The PDK used here is ASAP7 with modified .lib files: the timing, capacitance and power values were changed, while the .lef, .gds and wire RC files are unchanged. All results below are for the modified .lib, and differ from what the original PDK gives.

<file path="config.mk">
export PLATFORM = asap7
export DESIGN_NAME = lcd_nibble_driver_flat
export DESIGN_NICKNAME = d
export VERILOG_FILES = /design/src/rtl/lcd_nibble_driver_if.sv /design/src/rtl/lcd_nibble_driver.sv /design/src/flat_wrapper.sv
export SDC_FILE = /design/constraint.sdc
export NUM_CORES = 1
export LEC_CHECK = 0
export ABC_AREA = 1
export BC_NLDM_LIB_FILES = /design/modified/asap7sc7p5t_AO_RVT_FF_nldm_211120.lib /design/modified/asap7sc7p5t_INVBUF_RVT_FF_nldm_220122.lib /design/modified/asap7sc7p5t_OA_RVT_FF_nldm_211120.lib /design/modified/asap7sc7p5t_SIMPLE_RVT_FF_nldm_211120.lib /design/modified/asap7sc7p5t_SEQ_RVT_FF_nldm_220123.lib
export BUFFER_PORTS_ARGS = -buffer_cell BUFx4_ASAP7_75t_R
export CORE_ASPECT_RATIO = 0.8
export CORE_MARGIN = 1
export CORE_UTILIZATION = 55
export CORNER = BC
export DETAILED_ROUTE_END_ITERATION = 6
export PLACE_DENSITY = 0.79
export SLEW_MARGIN = 20
export SYNTH_ARGS = -nofsm -noshare
export SYNTH_HDL_FRONTEND = slang
export SYNTH_SLANG_ARGS = --single-unit
</file>
<file path="constraint.sdc">
# times in ps, capacitances in fF
create_clock -name CLK -period 230 [get_ports CLK]
set_input_delay 46 -clock CLK [delete_from_list [all_inputs] [get_ports CLK]]
set_output_delay 46 -clock CLK [all_outputs]
set_load 0.5 [all_outputs]
</file>
<file path="src/rtl/lcd_nibble_driver_if.sv">
// rtl/lcd_nibble_driver_if.sv - sequencer-side request/response and LCD pad bundle for lcd_nibble_driver
interface lcd_nibble_driver_if;
   logic       sendCommand_tick;
   logic [3:0] commandToSend;
   logic       commandToSendRs;
   logic       read_busy;
   logic       commandDone;
   logic       lcd_e;
   logic       lcd_rs;
   logic       lcd_rw;
   logic [3:0] lcd_data_out;
   logic       lcd_data_oe;
   logic [3:0] lcd_data_in;
   logic       busy_timeout;

   modport master (
      output sendCommand_tick, commandToSend, commandToSendRs, read_busy, lcd_data_in,
      input  commandDone, lcd_e, lcd_rs, lcd_rw, lcd_data_out, lcd_data_oe, busy_timeout
   );

   modport slave (
      input  sendCommand_tick, commandToSend, commandToSendRs, read_busy, lcd_data_in,
      output commandDone, lcd_e, lcd_rs, lcd_rw, lcd_data_out, lcd_data_oe, busy_timeout
   );
endinterface

</file>
<file path="src/rtl/lcd_nibble_driver.sv">
// rtl/lcd_nibble_driver.sv - HD44780 4-bit bus nibble writer with optional busy-flag polling
// Optional bounded busy poll with sticky busy_timeout: define LCD_BUSY_TIMEOUT_EN.
module lcd_nibble_driver #(
   parameter int unsigned SETUP_CYCLES   = 2,
   parameter int unsigned E_HIGH_CYCLES  = 12,
   parameter int unsigned HOLD_CYCLES    = 12,
   parameter int unsigned TIMEOUT_CYCLES = 50000
) (
   input  logic                 CLK,
   input  logic                 RESET,
   lcd_nibble_driver_if.slave   bus
);
   localparam int unsigned M1   = (SETUP_CYCLES > E_HIGH_CYCLES) ? SETUP_CYCLES : E_HIGH_CYCLES;
   localparam int unsigned M2   = (M1 > HOLD_CYCLES) ? M1 : HOLD_CYCLES;
   localparam int unsigned MAXP = (M2 > TIMEOUT_CYCLES) ? M2 : TIMEOUT_CYCLES;
   localparam int unsigned CW   = $clog2(MAXP) + 1;

   typedef enum logic [3:0] {
      IDLE, W_SETUP, W_EHI, W_HOLD,
      BF_SETUP, BF_E1HI, BF_E1HOLD, BF_E2HI, BF_E2HOLD,
      DONE
   } state_t;

   state_t        r_state;
   logic [CW-1:0] r_cnt;
   logic          r_rd_busy;
   logic          r_bf;
   logic          r_e;
   logic          r_rs;
   logic          r_rw;
   logic          r_oe;
   logic          r_done;
   logic [3:0]    r_data;

   logic w_last_setup;
   logic w_last_ehi;
   logic w_last_hold;
   logic w_in_poll;

   assign w_last_setup = (r_cnt == CW'(SETUP_CYCLES - 1));
   assign w_last_ehi   = (r_cnt == CW'(E_HIGH_CYCLES - 1));
   assign w_last_hold  = (r_cnt == CW'(HOLD_CYCLES - 1));
   assign w_in_poll    = (r_state == BF_SETUP)  || (r_state == BF_E1HI) ||
                         (r_state == BF_E1HOLD) || (r_state == BF_E2HI) ||
                         (r_state == BF_E2HOLD);

`ifdef LCD_BUSY_TIMEOUT_EN
   logic [CW-1:0] r_poll_cnt;
   logic          r_timeout;
   logic          w_poll_expired;

   // A clean BF=0 exit on the very last poll cycle wins over the timeout.
   assign w_poll_expired = w_in_poll && (r_poll_cnt == CW'(TIMEOUT_CYCLES - 1)) &&
                           !((r_state == BF_E2HOLD) && w_last_hold && !r_bf);
   assign bus.busy_timeout = r_timeout;
`else
   assign bus.busy_timeout = 1'b0;
`endif

   always_ff @(posedge CLK or posedge RESET) begin
      if (RESET) begin
         r_state   <= IDLE;
         r_cnt     <= '0;
         r_rd_busy <= 1'b0;
         r_bf      <= 1'b0;
         r_e       <= 1'b0;
         r_rs      <= 1'b0;
         r_rw      <= 1'b0;
         r_oe      <= 1'b1;
         r_done    <= 1'b0;
         r_data    <= 4'h0;
`ifdef LCD_BUSY_TIMEOUT_EN
         r_poll_cnt <= '0;
         r_timeout  <= 1'b0;
`endif
      end else begin
         r_done <= 1'b0;
         r_cnt  <= r_cnt + CW'(1);
         case (r_state)
            IDLE: begin
               r_cnt <= '0;
               if (bus.sendCommand_tick) begin
                  r_data    <= bus.commandToSend;
                  r_rs      <= bus.commandToSendRs;
                  r_rd_busy <= bus.read_busy;
                  r_rw      <= 1'b0;
                  r_oe      <= 1'b1;
                  r_state   <= W_SETUP;
               end
            end
            W_SETUP: if (w_last_setup) begin
               r_e     <= 1'b1;
               r_cnt   <= '0;
               r_state <= W_EHI;
            end
            W_EHI: if (w_last_ehi) begin
               r_e     <= 1'b0;
               r_cnt   <= '0;
               r_state <= W_HOLD;
            end
            W_HOLD: if (w_last_hold) begin
               r_cnt <= '0;
               if (r_rd_busy) begin
                  r_rs    <= 1'b0;
                  r_rw    <= 1'b1;
                  r_oe    <= 1'b0;
                  r_state <= BF_SETUP;
`ifdef LCD_BUSY_TIMEOUT_EN
                  r_poll_cnt <= '0;
`endif
               end else begin
                  r_done  <= 1'b1;
                  r_state <= DONE;
               end
            end
            BF_SETUP: if (w_last_setup) begin
               r_e     <= 1'b1;
               r_cnt   <= '0;
               r_state <= BF_E1HI;
            end
            BF_E1HI: if (w_last_ehi) begin
               r_bf    <= bus.lcd_data_in[3];
               r_e     <= 1'b0;
               r_cnt   <= '0;
               r_state <= BF_E1HOLD;
            end
            BF_E1HOLD: if (w_last_hold) begin
               r_e     <= 1'b1;
               r_cnt   <= '0;
               r_state <= BF_E2HI;
            end
            BF_E2HI: if (w_last_ehi) begin
               r_e     <= 1'b0;
               r_cnt   <= '0;
               r_state <= BF_E2HOLD;
            end
            BF_E2HOLD: if (w_last_hold) begin
               r_cnt <= '0;
               if (r_bf) begin
                  r_state <= BF_SETUP;
               end else begin
                  r_rw    <= 1'b0;
                  r_oe    <= 1'b1;
                  r_done  <= 1'b1;
                  r_state <= DONE;
               end
            end
            DONE: begin
               r_cnt   <= '0;
               r_state <= IDLE;
            end
            default: begin
               r_cnt   <= '0;
               r_state <= IDLE;
            end
         endcase
`ifdef LCD_BUSY_TIMEOUT_EN
         if (w_in_poll) begin
            r_poll_cnt <= r_poll_cnt + CW'(1);
            if (w_poll_expired) begin
               r_e       <= 1'b0;
               r_rw      <= 1'b0;
               r_oe      <= 1'b1;
               r_done    <= 1'b1;
               r_timeout <= 1'b1;
               r_cnt     <= '0;
               r_state   <= DONE;
            end
         end
`endif
      end
   end

   assign bus.commandDone  = r_done;
   assign bus.lcd_e        = r_e;
   assign bus.lcd_rs       = r_rs;
   assign bus.lcd_rw       = r_rw;
   assign bus.lcd_data_out = r_data;
   assign bus.lcd_data_oe  = r_oe;
endmodule

</file>
<file path="src/flat_wrapper.sv">
// flat-port wrapper written by rule: the top's interface ports become plain ports
module lcd_nibble_driver_flat 
#(
   parameter int unsigned SETUP_CYCLES   = 2,
   parameter int unsigned E_HIGH_CYCLES  = 12,
   parameter int unsigned HOLD_CYCLES    = 12,
   parameter int unsigned TIMEOUT_CYCLES = 50000
)
  (CLK, RESET, bus_sendCommand_tick, bus_commandToSend, bus_commandToSendRs, bus_read_busy, bus_lcd_data_in, bus_commandDone, bus_lcd_e, bus_lcd_rs, bus_lcd_rw, bus_lcd_data_out, bus_lcd_data_oe, bus_busy_timeout);
  lcd_nibble_driver_if bus_i ();
  input  logic CLK;
  input  logic RESET;
  input wire logic [$bits(bus_i.sendCommand_tick)-1:0] bus_sendCommand_tick;
  input wire logic [$bits(bus_i.commandToSend)-1:0] bus_commandToSend;
  input wire logic [$bits(bus_i.commandToSendRs)-1:0] bus_commandToSendRs;
  input wire logic [$bits(bus_i.read_busy)-1:0] bus_read_busy;
  input wire logic [$bits(bus_i.lcd_data_in)-1:0] bus_lcd_data_in;
  output wire logic [$bits(bus_i.commandDone)-1:0] bus_commandDone;
  output wire logic [$bits(bus_i.lcd_e)-1:0] bus_lcd_e;
  output wire logic [$bits(bus_i.lcd_rs)-1:0] bus_lcd_rs;
  output wire logic [$bits(bus_i.lcd_rw)-1:0] bus_lcd_rw;
  output wire logic [$bits(bus_i.lcd_data_out)-1:0] bus_lcd_data_out;
  output wire logic [$bits(bus_i.lcd_data_oe)-1:0] bus_lcd_data_oe;
  output wire logic [$bits(bus_i.busy_timeout)-1:0] bus_busy_timeout;
  assign bus_i.sendCommand_tick = bus_sendCommand_tick;
  assign bus_i.commandToSend = bus_commandToSend;
  assign bus_i.commandToSendRs = bus_commandToSendRs;
  assign bus_i.read_busy = bus_read_busy;
  assign bus_i.lcd_data_in = bus_lcd_data_in;
  assign bus_commandDone = bus_i.commandDone;
  assign bus_lcd_e = bus_i.lcd_e;
  assign bus_lcd_rs = bus_i.lcd_rs;
  assign bus_lcd_rw = bus_i.lcd_rw;
  assign bus_lcd_data_out = bus_i.lcd_data_out;
  assign bus_lcd_data_oe = bus_i.lcd_data_oe;
  assign bus_busy_timeout = bus_i.busy_timeout;
  lcd_nibble_driver #(.SETUP_CYCLES(SETUP_CYCLES), .E_HIGH_CYCLES(E_HIGH_CYCLES), .HOLD_CYCLES(HOLD_CYCLES), .TIMEOUT_CYCLES(TIMEOUT_CYCLES)) u_core (.CLK(CLK), .RESET(RESET), .bus(bus_i));
endmodule
</file>
<file path="asap7_excerpts/config.mk">
# From asap7/config.mk (excerpt)
# A value set with ?= is a default, which the design's own settings replace.
export DONT_USE_CELLS          = *x1p*_ASAP7* *xp*_ASAP7*
export DONT_USE_CELLS          += SDF* ICG*
export PLACE_DENSITY ?= 0.60
export MIN_ROUTING_LAYER       ?= M2
export MIN_CLK_ROUTING_LAYER   ?= M4
export MAX_ROUTING_LAYER       ?= M7
</file>
<file path="asap7_excerpts/tech.lef">
# From asap7/lef/asap7_tech_1x_201209.lef (excerpt)
LAYER M1
  TYPE ROUTING ;
  DIRECTION VERTICAL ;
  PITCH 0.036 ;
  WIDTH 0.018 ;
END M1
LAYER M2
  TYPE ROUTING ;
  DIRECTION HORIZONTAL ;
  WIDTH 0.018 ;
  PITCH 0.045 0.036 ;
END M2
LAYER M3
  TYPE ROUTING ;
  DIRECTION VERTICAL ;
  PITCH 0.036 ;
  WIDTH 0.018 ;
END M3
LAYER M4
  TYPE ROUTING ;
  DIRECTION HORIZONTAL ;
  PITCH 0.048 ;
  WIDTH 0.024 ;
END M4
LAYER M5
  TYPE ROUTING ;
  DIRECTION VERTICAL ;
  PITCH 0.048 ;
  WIDTH 0.024 ;
END M5
LAYER M6
  TYPE ROUTING ;
  DIRECTION HORIZONTAL ;
  PITCH 0.064 ;
  WIDTH 0.032 ;
END M6
LAYER M7
  TYPE ROUTING ;
  DIRECTION VERTICAL ;
  PITCH 0.064 ;
  WIDTH 0.032 ;
  TYPE ROUTING ;
  DIRECTION VERTICAL ;
END M7
# From asap7/lef/asap7sc7p5t_28_R_1x_220121a.lef (excerpt)
SITE asap7sc7p5t
  CLASS CORE ;
  SIZE 0.054 BY 0.270 ;
END asap7sc7p5t
</file>
<file path="asap7_excerpts/setRC.tcl">
# From asap7/setRC.tcl (excerpt)
# Resistance in kohm and capacitance in fF, per um of wire. Final timing uses extracted values instead.
set_layer_rc -layer M2 -resistance 4.62311E-02 -capacitance 1.84542E-01
set_layer_rc -layer M3 -resistance 3.63251E-02 -capacitance 1.53955E-01
set_layer_rc -layer M4 -resistance 2.03083E-02 -capacitance 1.89434E-01
set_layer_rc -layer M5 -resistance 1.93005E-02 -capacitance 1.71593E-01
set_layer_rc -layer M6 -resistance 1.18619E-02 -capacitance 1.76146E-01
set_layer_rc -layer M7 -resistance 1.25311E-02 -capacitance 1.47030E-01
set_wire_rc -signal -resistance 3.23151E-02 -capacitance 1.73323E-01
set_wire_rc -clock -resistance 5.13971E-02 -capacitance 1.44549E-01
</file>
<file path="asap7_excerpts/modified/cells.lib">
/* Modified .lib (not the original ASAP7 values) */
/* An excerpt, not the whole library; the values are the modified ones that the flow read. It holds,
   for a selection of cell families, the type with the most total area after synthesis (run 1). Some
   cells of the worst setup path after layout (run 1) are included. Delay tables are given for some
   arcs of that path, cut to the rows and columns near its slews and loads. Of an arc's conditions,
   only those that set its delay on the path are kept. Further tables are examples, with their first
   few index points only. Units and nominal conditions, the same in each file, are given once.
   Everything else is left out. */
/* /design/modified/asap7sc7p5t_AO_RVT_FF_nldm_211120.lib (modified) */
library (asap7sc7p5t_AO_RVT_FF_nldm_211120) {
  delay_model : table_lookup;
  capacitive_load_unit (1,ff);
  leakage_power_unit : "1pW";
  time_unit : "1ps";
  voltage_unit : "1V";
  input_threshold_pct_fall : 50;
  input_threshold_pct_rise : 50;
  nom_voltage : 0.77;
  output_threshold_pct_fall : 50;
  output_threshold_pct_rise : 50;
  slew_lower_threshold_pct_fall : 10;
  slew_lower_threshold_pct_rise : 10;
  slew_upper_threshold_pct_fall : 90;
  slew_upper_threshold_pct_rise : 90;
  lu_table_template (delay_template_7x7_x1) {
    variable_1 : input_net_transition;
    variable_2 : total_output_net_capacitance;
  }
  power_lut_template (power_template_7x7_x1) {
    variable_1 : input_transition_time;
    variable_2 : total_output_net_capacitance;
  }
  cell (AO21x2_ASAP7_75t_R) {
    area : 0.10206;
    pin (Y) {
      direction : output;
      function : "(A1 * A2) + (B)";
      max_capacitance : 92.16;
      timing () {
        related_pin : "B";
        timing_sense : positive_unate;
        timing_type : combinational;
        when : "(!A1 * A2)";
        cell_fall (delay_template_7x7_x1) {
          index_1 ("40, 80");
          index_2 ("2.88, 5.76");
          values ( \
            "14.5119, 16.6773", \
            "17.4983, 19.7589" \
          );
        }
      }
    }
    pin (A1) {
      direction : input;
      capacitance : 0.774544;
    }
    pin (A2) {
      direction : input;
      capacitance : 0.794447;
    }
    pin (B) {
      direction : input;
      capacitance : 0.794764;
    }
  }
  cell (AOI21x1_ASAP7_75t_R) {
    area : 0.11664;
    leakage_power () {
      value : 61.4024;
    }
    pin (Y) {
      direction : output;
      function : "(!A1 * !B) + (!A2 * !B)";
      max_capacitance : 23.04;
      timing () {
        related_pin : "A1";
        timing_sense : negative_unate;
        timing_type : combinational;
        cell_rise (delay_template_7x7_x1) {
          index_1 ("10, 20, 40");
          index_2 ("5.76, 11.52");
          values ( \
            "11.0905, 18.727", \
            "12.2952, 19.9679", \
            "14.6064, 22.3508" \
          );
        }
      }
      internal_power () {
        related_pin : "B";
        when : "(!A1 * !A2)";
        rise_power (power_template_7x7_x1) {
          index_1 ("5, 10");
          index_2 ("0.36, 0.72");
          values ( \
            "0.428736, 0.435048", \
            "0.421521, 0.425023" \
          );
        }
      }
    }
    pin (A1) {
      direction : input;
      capacitance : 1.54974;
    }
    pin (A2) {
      direction : input;
      capacitance : 1.36221;
    }
    pin (B) {
      direction : input;
      capacitance : 1.55202;
    }
  }
}
/* /design/modified/asap7sc7p5t_INVBUF_RVT_FF_nldm_220122.lib (modified) */
library (asap7sc7p5t_INVBUF_RVT_FF_nldm_211120) {
  lu_table_template (delay_template_7x7_x1) {
    variable_1 : input_net_transition;
    variable_2 : total_output_net_capacitance;
  }
  cell (BUFx6f_ASAP7_75t_R) {
    area : 0.1458;
    leakage_power () {
      value : 380.958;
    }
    pin (Y) {
      direction : output;
      function : "A";
      max_capacitance : 184.32;
      timing () {
        related_pin : "A";
        timing_sense : positive_unate;
        timing_type : combinational;
        cell_rise (delay_template_7x7_x1) {
          index_1 ("5, 10, 20");
          index_2 ("2.88, 5.76, 11.52");
          values ( \
            "8.94368, 10.3026, 12.6526", \
            "10.2042, 11.5562, 13.8858", \
            "12.2323, 13.6001, 15.9398" \
          );
        }
      }
    }
    pin (A) {
      direction : input;
      capacitance : 1.74644;
    }
  }
  cell (INVx1_ASAP7_75t_R) {
    area : 0.04374;
    leakage_power () {
      value : 40.4441;
    }
    pin (Y) {
      direction : output;
      function : "!A";
      max_capacitance : 46.08;
      timing () {
        related_pin : "A";
        timing_sense : negative_unate;
        timing_type : combinational;
        cell_rise (delay_template_7x7_x1) {
          index_1 ("5, 10, 20");
          index_2 ("0.72, 1.44, 2.88");
          values ( \
            "3.14032, 4.33438, 6.67255", \
            "4.03397, 5.35117, 7.6788", \
            "5.29867, 7.04831, 9.80532" \
          );
        }
      }
    }
    pin (A) {
      direction : input;
      capacitance : 0.861482;
    }
  }
}
/* /design/modified/asap7sc7p5t_OA_RVT_FF_nldm_211120.lib (modified) */
library (asap7sc7p5t_OA_RVT_FF_nldm_211120) {
  lu_table_template (delay_template_7x7_x1) {
    variable_1 : input_net_transition;
    variable_2 : total_output_net_capacitance;
  }
  cell (OA21x2_ASAP7_75t_R) {
    area : 0.10206;
    leakage_power () {
      value : 176.406;
    }
    pin (Y) {
      direction : output;
      function : "(A1 * B) + (A2 * B)";
      max_capacitance : 92.16;
      timing () {
        related_pin : "A1";
        timing_sense : positive_unate;
        timing_type : combinational;
        cell_rise (delay_template_7x7_x1) {
          index_1 ("5, 10, 20");
          index_2 ("1.44, 2.88, 5.76");
          values ( \
            "15.1489, 17.6, 21.7984", \
            "16.5644, 19.0161, 23.2113", \
            "19.2783, 21.7047, 25.8914" \
          );
        }
      }
    }
    pin (A1) {
      direction : input;
      capacitance : 0.791497;
    }
    pin (A2) {
      direction : input;
      capacitance : 0.830067;
    }
    pin (B) {
      direction : input;
      capacitance : 0.814491;
    }
  }
}
/* /design/modified/asap7sc7p5t_SIMPLE_RVT_FF_nldm_211120.lib (modified) */
library (asap7sc7p5t_SIMPLE_RVT_FF_nldm_250407) {
  lu_table_template (delay_template_7x7) {
    variable_1 : input_net_transition;
    variable_2 : total_output_net_capacitance;
  }
  power_lut_template (power_template_7x7) {
    variable_1 : input_transition_time;
    variable_2 : total_output_net_capacitance;
  }
  cell (AND2x2_ASAP7_75t_R) {
    area : 0.08748;
    cell_leakage_power : 81.3367;
    leakage_power () {
      value : 81.3367;
    }
    pin (Y) {
      direction : output;
      function : "(A * B)";
      max_capacitance : 92.16;
    }
    pin (A) {
      direction : input;
      capacitance : 0.531595;
    }
    pin (B) {
      direction : input;
      capacitance : 0.54239;
    }
  }
  cell (AND2x4_ASAP7_75t_R) {
    area : 0.1458;
    pin (Y) {
      direction : output;
      function : "(A * B)";
      max_capacitance : 184.32;
      timing () {
        related_pin : "B";
        timing_sense : positive_unate;
        timing_type : combinational;
        cell_fall (delay_template_7x7) {
          index_1 ("10, 20, 40, 80");
          index_2 ("2.88, 5.76");
          values ( \
            "12.9508, 14.8576", \
            "15.6394, 17.5459", \
            "19.648, 21.6586", \
            "25.3059, 27.4724" \
          );
        }
      }
    }
    pin (A) {
      direction : input;
      capacitance : 1.06059;
    }
    pin (B) {
      direction : input;
      capacitance : 1.02206;
    }
  }
  cell (NAND2x1_ASAP7_75t_R) {
    area : 0.08748;
    cell_leakage_power : 71.5623;
    leakage_power () {
      value : 71.5623;
    }
    pin (Y) {
      direction : output;
      function : "(!A) + (!B)";
      max_capacitance : 46.08;
    }
    pin (A) {
      direction : input;
      capacitance : 1.25162;
    }
    pin (B) {
      direction : input;
      capacitance : 1.25344;
    }
  }
  cell (NAND2x2_ASAP7_75t_R) {
    area : 0.1458;
    pin (Y) {
      direction : output;
      function : "(!A) + (!B)";
      max_capacitance : 92.16;
      timing () {
        related_pin : "B";
        timing_sense : negative_unate;
        timing_type : combinational;
        cell_rise (delay_template_7x7) {
          index_1 ("5, 10, 20");
          index_2 ("1.44, 2.88, 5.76, 11.52");
          values ( \
            "4.50321, 5.99417, 8.8275, 14.3191", \
            "5.62531, 7.12975, 9.97657, 15.5048", \
            "7.22091, 9.20501, 12.3668, 17.9133" \
          );
        }
      }
    }
    pin (A) {
      direction : input;
      capacitance : 2.43494;
    }
    pin (B) {
      direction : input;
      capacitance : 2.57724;
    }
  }
  cell (NOR2x1_ASAP7_75t_R) {
    area : 0.08748;
    cell_leakage_power : 49.5427;
    leakage_power () {
      value : 49.5427;
    }
    pin (Y) {
      direction : output;
      function : "(!A * !B)";
      max_capacitance : 46.08;
      internal_power () {
        related_pin : "B";
        rise_power (power_template_7x7) {
          index_1 ("5, 10, 20");
          index_2 ("0.72, 1.44, 2.88");
          values ( \
            "0.49536, 0.506808, 0.516015", \
            "0.482633, 0.492126, 0.504637", \
            "0.480383, 0.4852, 0.493179" \
          );
        }
      }
    }
    pin (A) {
      direction : input;
      capacitance : 1.38359;
    }
    pin (B) {
      direction : input;
      capacitance : 1.40232;
    }
  }
  cell (NOR2x2_ASAP7_75t_R) {
    area : 0.1458;
    pin (Y) {
      direction : output;
      function : "(!A * !B)";
      max_capacitance : 92.16;
      timing () {
        related_pin : "B";
        timing_sense : negative_unate;
        timing_type : combinational;
        cell_rise (delay_template_7x7) {
          index_1 ("5, 10");
          index_2 ("1.44, 2.88");
          values ( \
            "3.47139, 4.59962", \
            "4.2638, 5.46032" \
          );
        }
      }
    }
    pin (A) {
      direction : input;
      capacitance : 2.67755;
    }
    pin (B) {
      direction : input;
      capacitance : 2.82776;
    }
  }
  cell (OR4x1_ASAP7_75t_R) {
    area : 0.10206;
    cell_leakage_power : 52.5834;
    leakage_power () {
      value : 52.5834;
    }
    pin (Y) {
      direction : output;
      function : "(A) + (B) + (C) + (D)";
      max_capacitance : 46.08;
      timing () {
        related_pin : "A";
        timing_sense : positive_unate;
        timing_type : combinational;
        cell_rise (delay_template_7x7) {
          index_1 ("5, 10, 20");
          index_2 ("0.72, 1.44");
          values ( \
            "7.95459, 9.597", \
            "9.09116, 10.7355", \
            "10.6579, 12.3351" \
          );
        }
      }
    }
    pin (A) {
      direction : input;
      capacitance : 0.722623;
    }
    pin (B) {
      direction : input;
      capacitance : 0.67501;
    }
    pin (C) {
      direction : input;
      capacitance : 0.673567;
    }
    pin (D) {
      direction : input;
      capacitance : 0.693487;
    }
  }
  cell (TIEHIx1_ASAP7_75t_R) {
    area : 0.04374;
    cell_leakage_power : 0.665931;
    leakage_power () {
      value : 0.665931;
    }
    pin (H) {
      direction : output;
      function : "1";
    }
  }
  cell (XOR2x2_ASAP7_75t_R) {
    area : 0.16038;
    cell_leakage_power : 178.224;
    leakage_power () {
      value : 178.224;
    }
    pin (Y) {
      direction : output;
      function : "(A * !B) + (!A * B)";
      max_capacitance : 92.16;
      timing () {
        related_pin : "A";
        timing_sense : non_unate;
        timing_type : combinational;
        cell_rise (delay_template_7x7) {
          index_1 ("5, 10, 20");
          index_2 ("1.44, 2.88");
          values ( \
            "13.8478, 15.3976", \
            "14.7275, 16.2798", \
            "16.2573, 17.8109" \
          );
        }
      }
    }
    pin (A) {
      direction : input;
      capacitance : 0.926118;
    }
    pin (B) {
      direction : input;
      capacitance : 1.00602;
    }
  }
}
/* /design/modified/asap7sc7p5t_SEQ_RVT_FF_nldm_220123.lib (modified) */
library (asap7sc7p5t_SEQ_RVT_FF_nldm_220123) {
  lu_table_template (delay_template_7x7) {
    variable_1 : input_net_transition;
    variable_2 : total_output_net_capacitance;
  }
  power_lut_template (passive_power_template_7x1) {
    variable_1 : input_transition_time;
  }
  cell (DFFASRHQNx1_ASAP7_75t_R) {
    area : 0.37908;
    leakage_power () {
      value : 234.525;
    }
    pin (QN) {
      direction : output;
      function : "IQN";
      max_capacitance : 46.08;
      timing () {
        related_pin : "CLK";
        timing_sense : non_unate;
        timing_type : rising_edge;
        cell_fall (delay_template_7x7) {
          index_1 ("20, 40");
          index_2 ("2.88, 5.76, 11.52, 23.04");
          values ( \
            "36.2804, 43.1183, 54.1464, 73.8159", \
            "39.2181, 46.0615, 57.0964, 76.79" \
          );
        }
      }
    }
    pin (CLK) {
      direction : input;
      capacitance : 0.613845;
      internal_power () {
        when : "(!D * !RESETN * !SETN * !QN)";
        rise_power (passive_power_template_7x1) {
          index_1 ("5, 10");
          values ( \
            "0.391365, 0.385702" \
          );
        }
      }
    }
    pin (D) {
      direction : input;
      capacitance : 0.760583;
    }
    pin (RESETN) {
      direction : input;
      capacitance : 0.979549;
    }
    pin (SETN) {
      direction : input;
      capacitance : 1.42064;
    }
    ff (IQN,IQNN) {
      clear : "!SETN";
      clocked_on : "CLK";
      next_state : "!D";
      preset : "!RESETN";
    }
  }
}
</file>
Results with the modified .lib:
After elaboration in Yosys (flattened, before gate mapping)
Cells that the tools add are included.
{"block": "classes", "n_reduce_logical": 13, "muxes": 38, "n_eq_ne": 23, "n_addsub": 1}
{"cell": "4-bit 2-to-1 mux", "n": 11}
{"cell": "4-bit one-hot mux with 9 select lines", "n": 1}
{"cell": "17-bit 2-to-1 mux", "n": 2}
{"cell": "17-bit one-hot mux with 2 select lines", "n": 1}
{"cell": "2-bit by 1-bit inequality test with 1-bit output (second input constant)", "n": 11}
{"cell": "1-bit 2-to-1 mux", "n": 18}
{"cell": "17-bit by 1-bit adder with 17-bit output (second input constant)", "n": 1}
{"cell": "17-bit by 1-bit equality test with 1-bit output (second input constant)", "n": 1}
{"cell": "17-bit by 4-bit equality test with 1-bit output (second input constant)", "n": 1}
{"cell": "4-bit by 3-bit equality test with 1-bit output (second input constant)", "n": 4}
{"cell": "1-bit one-hot mux with 3 select lines", "n": 3}
{"cell": "9-bit AND reduction", "n": 1}
{"cell": "4-bit by 2-bit equality test with 1-bit output (second input constant)", "n": 2}
{"cell": "4-bit AND reduction", "n": 2}
{"cell": "6-bit AND reduction", "n": 1}
{"cell": "3-bit nonzero test", "n": 2}
{"cell": "6-bit OR reduction", "n": 1}
{"cell": "4-bit by 1-bit equality test with 1-bit output (second input constant)", "n": 1}
{"cell": "4-bit equality test (second input constant)", "n": 1}
{"cell": "4-bit zero test", "n": 1}
{"cell": "2-bit inequality test (second input constant)", "n": 2}
{"cell": "1-bit one-hot mux with 2 select lines", "n": 2}
{"cell": "2-bit AND reduction", "n": 2}
{"cell": "3-bit OR reduction", "n": 1}
{"cell": "other kinds (2)", "n": 2}
{"block": "word_totals", "out_inout_bits": 10, "regBits": 32, "wordCells": 85}

Depth between registers and ports, before layout
Gate-level depths: netlist (run 1).
{"block": "depth", "ltp_word": 4, "ltp_mapped": 10}

Least setup slack after synthesis (run 1)
No wires, ideal clock.
{"block": "synth_timing", "path_type": "register to register", "start": "reg u_core.r_cnt[11]", "end": "reg u_core.r_cnt[10]", "path_slack_ps": 95.9, "stages_incl_launch_ff": 9, "path_buffers": 1, "required_ps": 219.7, "t_arrival_ps": 123.8, "setup_time_ps": 10.3, "path_cell_list": "DFFASRHQNx1 -> AND2x4 -> NAND2x2 -> NOR2x2 -> AOI21x1 -> NOR2x2 -> BUFx12f -> AO21x2 -> NOR2x2"}
{"block": "synth_between", "elab_chain_cells": 3, "elab_cells_between_ends": 5, "classes_between": "2 x eq/ne; 3 x mux"}
{"item": "start, declared", "line": "lcd_nibble_driver.sv:25", "text": "logic [CW-1:0] r_cnt;"}
{"item": "start signal, assigned", "line": "lcd_nibble_driver.sv:78", "text": "r_cnt <= r_cnt + CW'(1);"}
{"item": "17-bit by 1-bit equality test with 1-bit output or 17-bit by 4-bit equality test with 1-bit output (tied branches)", "line": "lcd_nibble_driver.sv:40, lcd_nibble_driver.sv:41, lcd_nibble_driver.sv:42"}
{"item": "17-bit 2-to-1 mux (on tied branches)"}
{"item": "17-bit one-hot mux with 2 select lines *", "line": "lcd_nibble_driver.sv:79", "text": "case (r_state)"}
Mark *: on every way between the ends. The rest lies on a longest branch, timed or not.
A chain may end at the register's enable or synchronous reset.

Final worst setup path (run 1)
{"block": "layout_timing", "start": "reg u_core.r_cnt[11]", "end": "reg u_core.r_cnt[6]"}
The elaborated chain is that of the path after synthesis.

Use of the excerpt's cells after synthesis (run 1)
{"cell_type": "DFFASRHQNx1", "n": 32, "area_um2": 12.131}
{"cell_type": "NOR2x1", "n": 43, "area_um2": 3.762}
{"cell_type": "AOI21x1", "n": 24, "area_um2": 2.799}
{"cell_type": "NOR2x2", "n": 10, "area_um2": 1.458}
{"cell_type": "INVx1", "n": 32, "area_um2": 1.400}
{"cell_type": "NAND2x1", "n": 14, "area_um2": 1.225}
{"cell_type": "NAND2x2", "n": 4, "area_um2": 0.583}
{"cell_type": "AND2x2", "n": 6, "area_um2": 0.525}
{"cell_type": "XOR2x2", "n": 3, "area_um2": 0.481}
{"cell_type": "AO21x2", "n": 4, "area_um2": 0.408}
{"cell_type": "AND2x4", "n": 2, "area_um2": 0.292}
{"cell_type": "BUFx6f", "n": 2, "area_um2": 0.292}
{"cell_type": "OR4x1", "n": 2, "area_um2": 0.204}
{"cell_type": "OA21x2", "n": 1, "area_um2": 0.102}
{"cell_type": "TIEHIx1", "n": 1, "area_um2": 0.044}
{"cell_type": "other types (13)", "n": 51, "area_um2": 5.730}
{"cell_type": "total", "n": 231, "area_um2": 31.434}

Cell delays on the worst setup path of the routed design (run 1)
Extracted parasitics: loads include the wires, and delays are computed at the effective capacitance, not at the whole load.
{"block": "layout_path_start", "path_type": "register to register", "launch_clock_arrival_ps": 33.6}
{"cell_type": "DFFASRHQNx1", "arc": "CLK->QN", "edges": "rise->fall", "wire_delay_in_ps": 0.0, "in_slew_ps": 24.3, "fanout": 6, "output_load_fF": 7.32, "cell_delay_ps": 46.2, "out_arrival_ps": 79.7}
{"cell_type": "AND2x4", "arc": "B->Y", "edges": "fall->fall", "wire_delay_in_ps": 1.0, "in_slew_ps": 36.0, "fanout": 1, "output_load_fF": 2.64, "cell_delay_ps": 18.6, "out_arrival_ps": 99.3}
{"cell_type": "NAND2x2", "arc": "B->Y", "edges": "fall->rise", "wire_delay_in_ps": 0.2, "in_slew_ps": 6.7, "fanout": 1, "output_load_fF": 2.88, "cell_delay_ps": 6.3, "out_arrival_ps": 105.8}
{"cell_type": "NOR2x2", "arc": "B->Y", "edges": "rise->fall", "wire_delay_in_ps": 0.2, "in_slew_ps": 10.0, "fanout": 6, "output_load_fF": 9.32, "cell_delay_ps": 9.0, "out_arrival_ps": 115.1}
{"cell_type": "AOI21x1", "arc": "A1->Y", "edges": "fall->rise", "wire_delay_in_ps": 0.9, "in_slew_ps": 17.1, "fanout": 4, "output_load_fF": 7.14, "cell_delay_ps": 13.4, "out_arrival_ps": 129.4}
{"cell_type": "NOR2x2", "arc": "A->Y", "edges": "rise->fall", "wire_delay_in_ps": 0.7, "in_slew_ps": 25.1, "fanout": 20, "output_load_fF": 29.83, "cell_delay_ps": 24.5, "out_arrival_ps": 154.5}
{"cell_type": "AO21x2", "arc": "B->Y", "edges": "fall->fall", "wire_delay_in_ps": 5.0, "in_slew_ps": 52.0, "fanout": 1, "output_load_fF": 2.92, "cell_delay_ps": 15.3, "out_arrival_ps": 174.9}
{"cell_type": "NOR2x2", "arc": "B->Y", "edges": "fall->rise", "wire_delay_in_ps": 0.2, "in_slew_ps": 6.8, "fanout": 1, "output_load_fF": 0.93, "cell_delay_ps": 3.3, "out_arrival_ps": 178.5}
{"block": "layout_capture", "t_arrival_ps": 178.6, "required_ps": 254.1, "path_slack_ps": 75.5}

Results with the modified .lib:
==> flow_results.org, run 1 <==
** Run status
- Status :: completed

** Detailed routing
- Detail Route Antenna Nets :: 0
- Total number of vias :: 2,050
- In the routed layout, each cell is associated on average with a via count of 6.17.
- After detailed routing, the number of remaining DRC violations is 0.
- Detailed Route Iter0 Violations :: 14
- Dividing the detail-routed wire length by the instance count gives 1.45 µm.
- Total wire length :: 480 µm
- Number of detailed-route iterations in the first pass :: 2

** STA
- Max transition margin :: 73.3%
- The tightest hold path in the finished design has a slack of 21.4 ps.
- Total Negative Setup Slacks :: 0 ps
- Unrepaired setup endpoints after global routing :: no
- Endpoints failing hold :: 0
- Highest Clock Rate :: 6.47 GHz
- Final number of max-transition violations :: 0
- The worst path meets setup with 75.5 ps of slack.
- The final critical path takes up 67.2% of the cycle.
- The worst path in the final design needs a cycle of 154 ps, including I/O delays and setup.
- Setup violations remaining at the end of the flow were counted as 0.
- Clock skew on the completed layout was measured at 3.86 ps.
- For the pin with the worst max-slew slack, the measured transition is 85.4 ps.

** Placement
- Dpl hpwl :: 372 µm
- Number of port buffers :: 18
- After detailed placement, the total cell area comes to 35.4 µm².
- Worst setup timing slack at the placement stage :: 82.3 ps
- GP Congestion :: 0.523

** Finish
- Fraction of layout cells with a size suffix above 1 :: 22.9%
- Relative area change from synthesis to final layout :: 15.8%
- Summed area of non-filler cells in the final layout :: 36.4 µm²
- Nets :: 296
- The repair_antennas step left the layout with diodes totalling 0.

** CTS
- In this run the clock root is driven by a BUFx2_ASAP7_75t_R.
- The later pin in the worst-skew pair is clocked with a latency of 34 ps.
- In this run, post-CTS hold repair placed 0 buffers.
- Resized Gates After CTS :: 0
- Maximum clock insertion buffer count :: 2
- Buffers added to address setup during post-CTS repair amount to 0.
- The clock tree synthesis step divided the H-tree into 2 levels.
- Counting the buffers created by CTS gives 5.
- Clock-pin slew on the worst setup and hold paths :: 25 ps
- TritonCTS clock tree :: built
- Clock sink count :: 32

** Power and ir drop
- Areal power density over the cells :: 32,700 nW/µm²
- Lkg Pwr :: 0.0189 µW
- Worst VDD drop :: 10.0 mV
- Sum of internal, switching and leakage power :: 1190 µW

** Floorplan
- The die is 10.5 µm wide.
- During I/O placement, the number of pins put on the boundary was 23.
- The die covers 91.6 µm².
- DIE HEIGHT :: 8.76 µm
- The core region is 54.6 µm².
- Initial standard-cell utilization of the core :: 57.6%
- Number of cell rows :: 24

** Worst setup path
- For flop-to-flop paths, the worst setup slack is 76 ps.
- Worst Setup Path Type :: register to register
- Signal arrival time at the worst endpoint :: 179 ps
- Slowest cell on crit path :: DFFASRHQNx1_ASAP7_75t_R
- Critical path required time :: 254 ps
- The critical path goes through AND2x4, NAND2x2, NOR2x2, AOI21x1, NOR2x2, AO21x2, NOR2x2.
- In this run the worst path has a maximum fanout of 20.
- Capturing point of the worst reg2reg path :: u_core.r_cnt[6]
- Worst Reg2Reg Path Length in Cells :: 7
- Crit Reg-Reg Startpoint :: u_core.r_cnt[11]
- Critical Path Max Stage Delay :: 46 ps
- Type of element launching the critical path :: register
- Cell mode on critical path :: NOR2x2_ASAP7_75t_R
- Kind of end point of the critical path :: register

** Global route
- Summed over all layers, the global routing overflow is 0.
- First-pass GRT wire length :: 831 µm
- Number of global-route vias before repair :: 1,875
- Total GRT Usage :: 7.00%
- Maximum number of pins on one net before global-route repair :: 21

** Synth
- Most area-hungry cell type in the Yosys netlist :: DFFASRHQNx1_ASAP7_75t_R
- Counting flops and latches in the post-synthesis netlist gives 32.
- Counting every instance in the synthesized netlist gives 231.
- The cell area that synthesis handed to floorplanning was 31.4 µm².
- For this run, the number of Yosys warnings is 1.
- Sequential share of the synthesized area :: 38.6%
- Synth async-reset ratio :: 100%
- In the synthesized netlist the dominant register cell turns out to be DFFASRHQNx1_ASAP7_75t_R.
- Most instantiated library cell after synthesis :: NOR2x1_ASAP7_75t_R
- The share of synthesized area in the top cell type comes to 38.6%.
- Unique cell type count in the Yosys netlist :: 28
- After synthesis, the cell types taking the most area are DFFASRHQNx1_ASAP7_75t_R (39%), NOR2x1_ASAP7_75t_R (12%), AOI21x1_ASAP7_75t_R (8.9%), AO21x1_ASAP7_75t_R (4.7%), NOR2x2_ASAP7_75t_R (4.6%).
- Most used standard cells in the synthesized netlist :: NOR2x1_ASAP7_75t_R (43), DFFASRHQNx1_ASAP7_75t_R (32), INVx1_ASAP7_75t_R (32)
- A synthesized cell averages 0.136 µm².

** Hold path
- The worst hold path begins at bus_commandToSend[3].
- Counting instances, the worst hold path has a depth of 2.
- Hold/Removal Path Class :: primary input to register
- For hold timing, the worst endpoint is u_core.bus.lcd_data_out[3].

** Flow run
- # Max-Cap Violations :: 0
layout make-up:
cell class / count / area (µm²)
Clock buffer: 6 / 0.802
Clock inverter: 2 / 0.175
Fill cell: 305 / 18.2
Inverter: 39 / 1.81
Multi-Input combinational cell: 153 / 16.7
Sequential cell: 32 / 12.1
Tap cell: 48 / 1.40
Tie cell: 33 / 1.44
Timing Repair Buffer: 19 / 1.92
layer usage:
layer	wire (µm)	track usage, %	vias to the layer above
M7	0	0	-
M4	36	2.11	21
M3	224	12.6	105
M2	203	17.3	1121
M1	-	-	803
M5	15	2.36	0
M6	0	0	0
metrics by stage:
| step | instances | util [%] |
|---|---|---|
| 2_1_floorplan | 262 | - |
| 3_3_place_gp | 324 | 64.9 |
| 3_5_place_dp | 324 | 64.9 |
| 4_1_cts | 332 | 66.7 |
| 5_1_grt | 332 | 66.7 |
| 6_report | 332 | 66.7 |
worst max path at each step:
stage                          start               end  slack, ps  cells after the start
detailed placement  u_core.r_cnt[11]   u_core.r_cnt[6]         82                      7
global route        u_core.r_cnt[11]   u_core.r_cnt[7]         72                      7
finish              u_core.r_cnt[11]   u_core.r_cnt[6]         76                      7
floorplan           u_core.r_cnt[11]  u_core.r_cnt[10]         96                      8
CTS                 u_core.r_cnt[11]   u_core.r_cnt[6]         78                      7
global placement    u_core.r_cnt[11]   u_core.r_cnt[6]         83                      7
power breakdown:
part	switching [µW]	internal [µW]	leakage, µW
combinational	406	246	0.0135
clock	99.0	85.2	0.00115
sequential	75.2	278	0.00424
cells by family after synthesis:
group	count (synthesis)	share of synthesized area (%)
and+or+nand+nor	93	30.5
buffers and inverters	44	7.98
other	2	0.278
xor gates and xnor gates	4	2.04
AOI/OAI and AO/OA	56	20.6
DFF	32	38.6
cell usage in the layout (no fill, tap or decap):
cell                     count
BUFx24_ASAP7_75t_R           1
NAND3x1_ASAP7_75t_R          3
TIELOx1_ASAP7_75t_R          1
INVx4_ASAP7_75t_R            2
AOI211x1_ASAP7_75t_R         6
AND3x1_ASAP7_75t_R           3
NOR2x2_ASAP7_75t_R          10
NOR3x1_ASAP7_75t_R           3
AOI22x1_ASAP7_75t_R          3
NAND2x1_ASAP7_75t_R         14
XNOR2x2_ASAP7_75t_R          1
BUFx2_ASAP7_75t_R            5
OR4x1_ASAP7_75t_R            2
TIEHIx1_ASAP7_75t_R         32
AND2x4_ASAP7_75t_R           2
AOI21x1_ASAP7_75t_R         24
INVx2_ASAP7_75t_R            7
BUFx4_ASAP7_75t_R           18
BUFx3_ASAP7_75t_R            1
OA21x2_ASAP7_75t_R           1
XOR2x2_ASAP7_75t_R           3
AOI221x1_ASAP7_75t_R         1
DFFASRHQNx1_ASAP7_75t_R     32
NOR2x1_ASAP7_75t_R          43
AO21x2_ASAP7_75t_R           4
AND4x1_ASAP7_75t_R           3
NAND2x2_ASAP7_75t_R          4
INVx1_ASAP7_75t_R           32
AND2x2_ASAP7_75t_R           6
AO21x1_ASAP7_75t_R          17
critical path, delay by kind of cell (launching register included):
family             cells  cell delay (ps)
DFF                    1               46
AOI/OAI and AO/OA      2               29
and+or+nand+nor        5               62
flip-flops by register name, indices dropped and copies added (netlist names):
name	cells
u_core.bus.lcd_e	1
u_core.bus.lcd_rw	1
u_core.r_rd_busy	1
u_core.bus.lcd_rs	1
u_core.r_state	4
u_core.bus.lcd_data_oe	1
u_core.bus.commandDone	1
u_core.bus.lcd_data_out	4
u_core.r_bf	1
u_core.r_cnt	17
(Power assumes the default switching activity.)
==> run 2, diff against run 1 <==
--- a/config.mk
+++ b/config.mk
@@ -10,10 +10,10 @@
 export BUFFER_PORTS_ARGS = -buffer_cell BUFx4_ASAP7_75t_R
 export CORE_ASPECT_RATIO = 0.8
 export CORE_MARGIN = 1
-export CORE_UTILIZATION = 55
+export CORE_UTILIZATION = 54
 export CORNER = BC
 export DETAILED_ROUTE_END_ITERATION = 6
-export PLACE_DENSITY = 0.79
+export PLACE_DENSITY = 0.8
 export SLEW_MARGIN = 20
 export SYNTH_ARGS = -nofsm -noshare
 export SYNTH_HDL_FRONTEND = slang
==> constraint.sdc (replaced) <==
# times in ps, capacitances in fF
create_clock -name CLK -period 130 [get_ports CLK]
set_input_delay 26 -clock CLK [delete_from_list [all_inputs] [get_ports CLK]]
set_output_delay 26 -clock CLK [all_outputs]
set_load 0.5 [all_outputs]
Results with the modified .lib:
==> run 2 against run 1 <==
The flow now finishes with violations (negative setup slack). Clock-buffer cell count increased by 1. Clock power increased by 47%. Via count increased by 9.6%. First-iteration DRC count increased by 130%. Die area increased by 1.5%. Critical path depth unchanged. Global-route usage increased by 0.57 points. Final area increased by 14%. Sequential power increased by 65%.
==> flow_results.org, run 2 (synthesis gave the netlist of run 1 again) <==
** Worst setup path
- The maximum fanout encountered on the critical timing path is 7 (-65%).
- STA classifies the critical path startpoint as a register.
- The number of buffer and inverter instances along the worst setup path came to 2 (+2).
- The critical path is of the register to register type.
- Cell mode on critical path :: AOI21x1_ASAP7_75t_R
- Traced cell by cell, the critical path runs through NAND2x2, INVx2, AOI22x1, AOI21x1, NOR2x2, BUFx6f, AOI21x1.
- The biggest cell delay along the critical path is 46 ps (about the same).
- Kind of end point of the critical path :: register
- Signal arrival time at the worst endpoint :: 156 ps (-23 ps)
- On the critical path, the stage with the largest delay is an instance of DFFASRHQNx1_ASAP7_75t_R.
- Cell family with most CP delay :: flip-flops
- The required time reported for the critical path endpoint came to 153 ps (-101 ps).

** STA
- The final worst slack came to -2.90 ps (-78.4 ps).
- Final number of max-transition violations :: 0 (unchanged)
- The transition at the pin with the smallest max-transition slack was 58.6 ps (-26.8 ps).
- Final period utilization :: 102% (+35 points)
- Final Skew :: 3.50 ps (-0.362 ps)
- The maximum clock frequency came to 7.52 GHz (+16%).
- Setup violation total in the final timing report :: 14 (+14)
- Endpoints failing hold :: 0 (unchanged)
- Unrepaired setup endpoints after global routing :: yes
- Total Negative Setup Slacks :: -18.8 ps (-18.8 ps)
- The shortest clock period the worst path allows after layout came to 133 ps (-21.6 ps).
- The normalized max-slew margin is 81.7% (+8.4 points).

** CTS
- Clock tree synthesis selected as its root buffer the cell BUFx2_ASAP7_75t_R.
- The clock-pin slew reported for the worst setup and hold paths after clock tree synthesis is 22 ps (-3 ps).
- The number of hold buffers added after cts is 0 (unchanged).
- CTS buffer count :: 5 (unchanged)
- Clock sink count :: 32 (unchanged)
- The level count of the clock H-tree was 2 (unchanged).
- TritonCTS clock tree :: built
- The clock latency reported for the late side of the worst-skew pair was 33 ps (about the same).
- Maximum clock insertion buffer count :: 2 (unchanged)

** Finish
- Leaving out fill and tap cells, the most frequent cell in the layout is NOR2x1_ASAP7_75t_R.
- The final instance count without filler cells came to 382 (+15%).
- The count of filler cells inserted in the layout is 269 (-12%).
- The number of flip-flops under the largest register name was 17 (unchanged).
- The fraction of layout cells with a size suffix above 1 is 35.9% (+13 points).
- Top reg by flops :: u_core.r_cnt
- Relative area change from synthesis to final layout :: 32.1%
- Nets :: 346 (+17%)
- Antenna Diode Count :: 0 (unchanged)
- Commonest cells after routing, fill and taps aside :: NOR2x1_ASAP7_75t_R (43), BUFx3_ASAP7_75t_R (41), DFFASRHQNx1_ASAP7_75t_R (32), TIEHIx1_ASAP7_75t_R (32), INVx1_ASAP7_75t_R (29)
- The final core area utilization is 75.6% (+8.9 points).

** Global route
- Total GRT Usage :: 7.57% (+0.57 points)
- The largest net degree at the start of global routing came to 20 (-4.8%).
- Fraction of M4 tracks used by global routing :: 2.49% (+0.38 points)
- The M2 track demand over resource in global routing came to 18.1% (+0.88 points).
- Number of global-route vias before repair :: 2,159 (+15%)
- The wire length of the first global-routing pass is 911 µm (+9.6%).
- Overall overflow remaining after global route :: 0 (unchanged)
- The M3 track demand over resource is 13.7% (+1.0 points).
- In this run the most used layer during global routing was M2.

** Detailed routing
- Detailed Route Iter0 Violations :: 32 (+18)
- Detail Route Antenna Nets :: 0 (unchanged)
- The first-pass iteration count of the detailed router came to 2 (unchanged).
- DRC violation count after routing :: 0 (unchanged)
- Total number of vias :: 2,247 (+9.6%)
- The detailed-route vias per instance came to 5.88 (-4.7%).
- The routed length per instance came to 1.38 µm (-4.2%).
- The total detailed-routing wirelength came to 529 µm (+10%).

** Power and ir drop
- The maximum vdd drop came to 13.7 mV (+37%).
- The leakage dissipation was 0.0278 µW (+47%).
- The power share of the clock group is 11.2% (-4.3 points).
- Sequential Power Share :: 24.2% (-5.5 points)
- The power spent charging and discharging nets was 1120 µW (+93%).
- The share of power burned in combinational logic was 64.6% (+9.8 points).
- Internal power of the cells :: 1290 µW (+110%)
- Areal power density over the cells :: 58,100 nW/µm² (+78%)
- Sum of internal, switching and leakage power :: 2410 µW (+100%)
- The switching part of the total was 46.4% (-2.3 points).

** Placement
- The number of buffer cells added on primary ports is 18 (unchanged).
- The estimated wirelength of the detail-placed design is 409 µm (+9.9%).
- The final estimated routing congestion in global placement came to 0.530 (+1.4%).
- The number of instances in the placed design is 365 (+13%).

** Floorplan
- Number of cell rows :: 24 (unchanged)
- # IOs :: 23 (unchanged)
- DIE HEIGHT :: 8.82 µm (+0.71%)
- The die area was 92.9 µm² (+1.5%).
- Initial standard-cell utilization of the core :: 57.2% (-0.37 points)
- Placeable core region :: 54.9 µm² (+0.64%)
- The chip width was 10.5 µm (+0.75%).

** Run status
- The flow ran to the end, but the final reports show violations.
- Violations in the final reports :: negative setup slack

** Flow run
- # Max-Cap Violations :: 0 (unchanged)

** Hold path
- Hold/Removal Path Class :: primary input to register
-- run 2: cell type report --
class / instances / area, µm² / area share, %
multi-input combinational: 154 / 17.2 / 41.3
sequential: 32 / 12.1 / 29.2
timing repair buffer: 68 / 6.74 / 16.2
inverter: 39 / 1.85 / 4.46
tie: 33 / 1.44 / 3.48
tap: 48 / 1.40 / 3.37
clock buffer: 7 / 0.714 / 1.72
clock inverter: 1 / 0.0729 / 0.176
-- run 2: timing repair --
| action | 4_1_cts | 5_1_grt |
|---|---|---|
| cloned | 0 | 1 |
| pin swaps | 1 | 13 |
| resized for setup | 1 | 8 |
| setup endpoints to repair | 13 | 23 |
| setup buffers | 0 | 8 |
-- run 2: through the flow --
stage                     cell area [µm²]  hold WS [ps]  setup WS (ps)
final                                41.5          3.14          -2.90
after global routing                 41.5          1.25          -5.38
after CTS                            40.2          2.90          -2.24
after detailed placement             39.4          29.6          -1.19
after global placement               39.4          29.1          -1.10
after floorplan                      32.8          25.7          -4.13
-- run 2: path summary, 6_finish.rpt --
path,depth (start not counted),start,endpoint,slack (ps)
worst max-delay path,7,u_core.r_state[2],u_core.r_cnt[4],-3
worst min-delay path,2,bus_commandToSend[1],u_core.bus.lcd_data_out[1],3
worst max register to register,7,u_core.r_state[2],u_core.r_cnt[4],-3
worst min register to register,3,u_core.bus.lcd_e,u_core.bus.lcd_e,30
max in group asynchronous,3,RESET,u_core.r_cnt[12],80
min in group asynchronous,2,RESET,u_core.bus.lcd_data_out[2],10
-- run 2: layer usage --
layer,vias up,routed length [µm]
M5,0,18
M1,903,-
M4,20,44
M3,108,251
M2,1216,215
M6,0,0
M7,-,0
-- run 2: power groups by stage --
stage / logic (µW) / clock network (µW) / registers (µW)
4_1_cts: 1450 / 273 / 583
3_5_place_dp: 1440 / 0 / 594
3_3_place_gp: 1430 / 0 / 594
2_1_floorplan: 1120 / 0 / 608
6_report: 1560 / 271 / 583
5_1_grt: 1620 / 284 / 589
-- run 2: worst reg2reg max path: cells and delay by family, from the launching register on --
family,cells,stage delay [ps]
flops,1,46
simple gates,2,28
compound gates,3,25
buf+inv,2,24
==> run 3, diff against run 2 <==
--- a/config.mk
+++ b/config.mk
@@ -5,12 +5,13 @@
 export SDC_FILE = /design/constraint.sdc
 export NUM_CORES = 1
 export LEC_CHECK = 0
-export ABC_AREA = 1
+export ABC_AREA = 0
+export ABC_CLOCK_PERIOD_IN_PS = 130
 export BC_NLDM_LIB_FILES = /design/modified/asap7sc7p5t_AO_RVT_FF_nldm_211120.lib /design/modified/asap7sc7p5t_INVBUF_RVT_FF_nldm_220122.lib /design/modified/asap7sc7p5t_OA_RVT_FF_nldm_211120.lib /design/modified/asap7sc7p5t_SIMPLE_RVT_FF_nldm_211120.lib /design/modified/asap7sc7p5t_SEQ_RVT_FF_nldm_220123.lib
 export BUFFER_PORTS_ARGS = -buffer_cell BUFx4_ASAP7_75t_R
 export CORE_ASPECT_RATIO = 0.8
 export CORE_MARGIN = 1
-export CORE_UTILIZATION = 54
+export CORE_UTILIZATION = 53
 export CORNER = BC
 export DETAILED_ROUTE_END_ITERATION = 6
 export PLACE_DENSITY = 0.8
Results with the modified .lib:
==> run 3 against run 2 <==
The flow still finishes with violations (negative setup slack). Clock skew down 0.44 ps. Worst hold slack better by 8.9 ps. Final area down 8.1%. Register-to-register slack worse by 23 ps. Wire length up 4.2%. Sequential power down 2%. Via count down 3.1%. Critical endpoint is now u_core.r_cnt[14]. Largest cell class unchanged.
==> flow_results.org, run 3 <==
** Synth
- Syn Area/Cell :: 0.141 µm² (+3.7%)
- Number of cells produced by synthesis :: 193 (-16%)
- Area share of the leading cell type in the synthesized netlist :: 44.5% (+5.9 points)
- For this run, the leading register cell type out of synthesis is DFFASRHQNx1_ASAP7_75t_R.
- The total of warnings raised by yosys is 1 (unchanged).
- The number of synthesized register bits is 32 (unchanged).
- Netlist area before placement :: 27.2 µm² (-13%)
- By instance count, the leading cell after synthesis is DFFASRHQNx1_ASAP7_75t_R.
- The async set-reset flop share out of synthesis came to 100% (unchanged).
- Unique cell type count in the Yosys netlist :: 34 (+21%)
- Sequential share of the synthesized area :: 44.5% (+5.9 points)
- Top cells by area, synth :: DFFASRHQNx1_ASAP7_75t_R (45%), AND3x1_ASAP7_75t_R (5.5%), NAND2x1_ASAP7_75t_R (5.1%), AO21x1_ASAP7_75t_R (4.8%), AND2x2_ASAP7_75t_R (4.5%)
- Most used standard cells in the synthesized netlist :: DFFASRHQNx1_ASAP7_75t_R (32), INVx1_ASAP7_75t_R (21), AND3x1_ASAP7_75t_R (17)
- The biggest area contributor in the post-synthesis netlist is DFFASRHQNx1_ASAP7_75t_R.

** Finish
- Antenna Diode Count :: 0 (unchanged)
- Filler instances :: 240 (-11%)
- Non-filler cells in the finished layout :: 343 (-10%)
- In the layout the commonest cells are BUFx3_ASAP7_75t_R (46), DFFASRHQNx1_ASAP7_75t_R (32), TIEHIx1_ASAP7_75t_R (32).
- The final core area utilization came to 77.4% (+1.8 points).
- Area used by multi-input combinational logic :: 14.0 µm² (-18%)
- The fraction of layout cells with a size suffix above 1 is 46.1% (+10 points).
- Nets :: 309 (-11%)
- Most common library cell in the layout ignoring fill and taps :: BUFx3_ASAP7_75t_R
- The area occupied by registers was 12.1 µm² (unchanged).
- The area growth from synthesis to layout is 40.0%.
- The register with the most flip-flops in the final layout is u_core.r_cnt.
- Max reg flops :: 17 (unchanged)

** Global route
- Number of global-route vias before repair :: 1,949 (-9.7%)
- The total global routing overflow came to 0 (unchanged).
- The largest net degree at the start of global routing was 13 (-35%).
- First-pass GRT wire length :: 885 µm (-2.9%)
- The overall fraction of global-route tracks in use came to 8.53% (+0.96 points).

** Placement
- DP Cell Count :: 318 (-13%)
- The final estimated routing congestion in global placement came to 0.525 (-1.1%).
- The estimated wirelength of the detail-placed design is 401 µm (-2.0%).
- The number of buffer cells added on primary ports is 18 (unchanged).

** STA
- Actual slew at the worst max-slew pin :: 63.4 ps (+4.85 ps)
- Final period utilization :: 120% (+17 points)
- The shortest clock period the worst path allows after layout was 156 ps (+22.7 ps).
- Highest Clock Rate :: 6.43 GHz (-15%)
- Unrepaired setup endpoints after global routing :: yes
- Setup violation total in the final timing report :: 27 (+13)
- The worst hold-check slack was 12.0 ps (+8.90 ps).
- The total negative slack for setup checks is -401 ps (-382 ps).
- The number of hold violations in the final report is 0 (unchanged).
- The max-slew violation total from the final report came to 0 (unchanged).
- Max transition margin :: 80.2% (-1.5 points)
- The largest clock skew in the final design came to 3.06 ps (-0.442 ps).
- The final worst slack is -25.6 ps (-22.7 ps).

** Worst setup path
- The required time reported for the critical path endpoint came to 152 ps (about the same).
- CP max FO :: 4 (-3)
- STA classifies the critical path endpoint as a register.
- Type of element launching the critical path :: register
- Worst Setup Path Type :: register to register
- Signal arrival time at the worst endpoint :: 178 ps (+22 ps)

** Detailed routing
- DRC violation count after routing :: 0 (unchanged)
- The total via count after detailed routing is 2,178 (-3.1%).
- Total wire length :: 551 µm (+4.2%)
- Number of detailed-route iterations in the first pass :: 4 (+2)
- Detail Route Antenna Nets :: 0 (unchanged)
- Mean routed wirelength per cell :: 1.61 µm (+16%)
- The initial detailed-routing violation count was 29 (-9.4%).
- The detailed-route vias per instance came to 6.35 (+8.0%).

** Power and ir drop
- Areal power density over the cells :: 64,300 nW/µm² (+11%)
- Lkg Pwr :: 0.0294 µW (+5.7%)
- The maximum vdd drop was 22.8 mV (+66%).
- Sum of internal, switching and leakage power :: 2450 µW (+1.7%)

** Floorplan
- The number of placed I/O pins was 23 (unchanged).
- Die boundary width :: 10.0 µm (-4.9%)
- Initial standard-cell utilization of the core :: 55.2% (-2.0 points)
- Number of cell rows :: 23 (-4.2%)
- The core region area came to 49.3 µm² (-10%).
- DIE HEIGHT :: 8.41 µm (-4.7%)
- Die Outline Area :: 84.2 µm² (-9.4%)

** CTS
- TritonCTS clock tree :: built
- Clock-pin slew on the worst setup and hold paths :: 20 ps (-2 ps)
- Maximum clock insertion buffer count :: 2 (unchanged)
- The clock latency reported for the late side of the worst-skew pair was 32 ps (about the same).
- The number of clock sinks seen by CTS is 32 (unchanged).
- The number of buffers created by CTS came to 5 (unchanged).
- CTS root buf :: BUFx2_ASAP7_75t_R
- H-tree levels :: 2 (unchanged)

** Run status
- Status :: complete, but fails checks
- Violations in the final reports :: negative setup slack

** Hold path
- The path class of the tightest hold or removal check is primary input to register.

** Flow run
- # Max-Cap Violations :: 0 (unchanged)
run 3: cell count changes after synthesis, sizes merged, moves of 7 or more:
cell and delta:
AND3 +15, NOR2 -51, INV -18, AOI21 -23, OA21 +7
run 3: final cells by class:
| cell class | instances | area share [%] |
|---|---|---|
| clock buffer | 8 | 1.80 |
| inverter | 21 | 2.41 |
| multi-input combinational | 127 | 36.8 |
| sequential | 32 | 31.8 |
| tap | 46 | 3.52 |
| tie | 33 | 3.78 |
| timing repair buffer | 76 | 19.9 |
run 3: per-stage QoR:
stage                     worst slack, ps  area (µm²)
after floorplan                     -41.4        29.3
after global placement              -23.6        35.4
after detailed placement            -24.6        35.4
after CTS                           -24.4        37.8
after global routing                -27.0        38.1
final                               -25.6        38.1
run 3: final timing paths:
| check | slack [ps] | depth (start not counted) | end | from |
|---|---|---|---|---|
| min in group asynchronous | 13 | 2 | u_core.r_rd_busy | RESET |
| worst min-delay path | 12 | 2 | u_core.bus.lcd_data_out[3] | bus_commandToSend[3] |
| worst max-delay path | -26 | 5 | u_core.r_cnt[14] | u_core.r_cnt[5] |
| worst min register to register | 27 | 1 | u_core.bus.lcd_data_oe | u_core.bus.lcd_data_oe |
| max in group asynchronous | 80 | 3 | u_core.r_cnt[9] | RESET |
| worst max register to register | -26 | 5 | u_core.r_cnt[14] | u_core.r_cnt[5] |
run 3: routing by layer:
metal  vias up  GRT usage, %  wire, µm
M1         833             -         -
M7           -             0         0
M2        1185          20.0       207
M5           0          2.51        16
M4          20          3.35        67
M6           0             0         0
M3         140          16.0       260
run 3: what timing repair did:
item	CTS	global route
cloned	2	0
hold buffers	0	0
setup buffers	11	5
setup endpoints to repair	27	27
resized for setup	17	2
pin swaps	18	10
run 3: logic make-up after synthesis:
logic type	synth area share [%]
simple gates	28.3
compound gates	17.3
flops	44.5
buf+inv	6.58
xor+xnor	2.94
other cells	0.321
run 3: critical path, cell delays in order (launching register included):
cell and delay [ps]:
DFFASRHQNx1_ASAP7_75t_R 33, OR4x1_ASAP7_75t_R 25, OR5x2_ASAP7_75t_R 35, OR4x1_ASAP7_75t_R 26
XOR2x2_ASAP7_75t_R 15, AND2x4_ASAP7_75t_R 11
run 3: report_power, final:
group	switching [µW]	total, µW	internal [µW]
Combinational	752	1640	888
Clock	144	239	95.3
Sequential	79.7	571	492
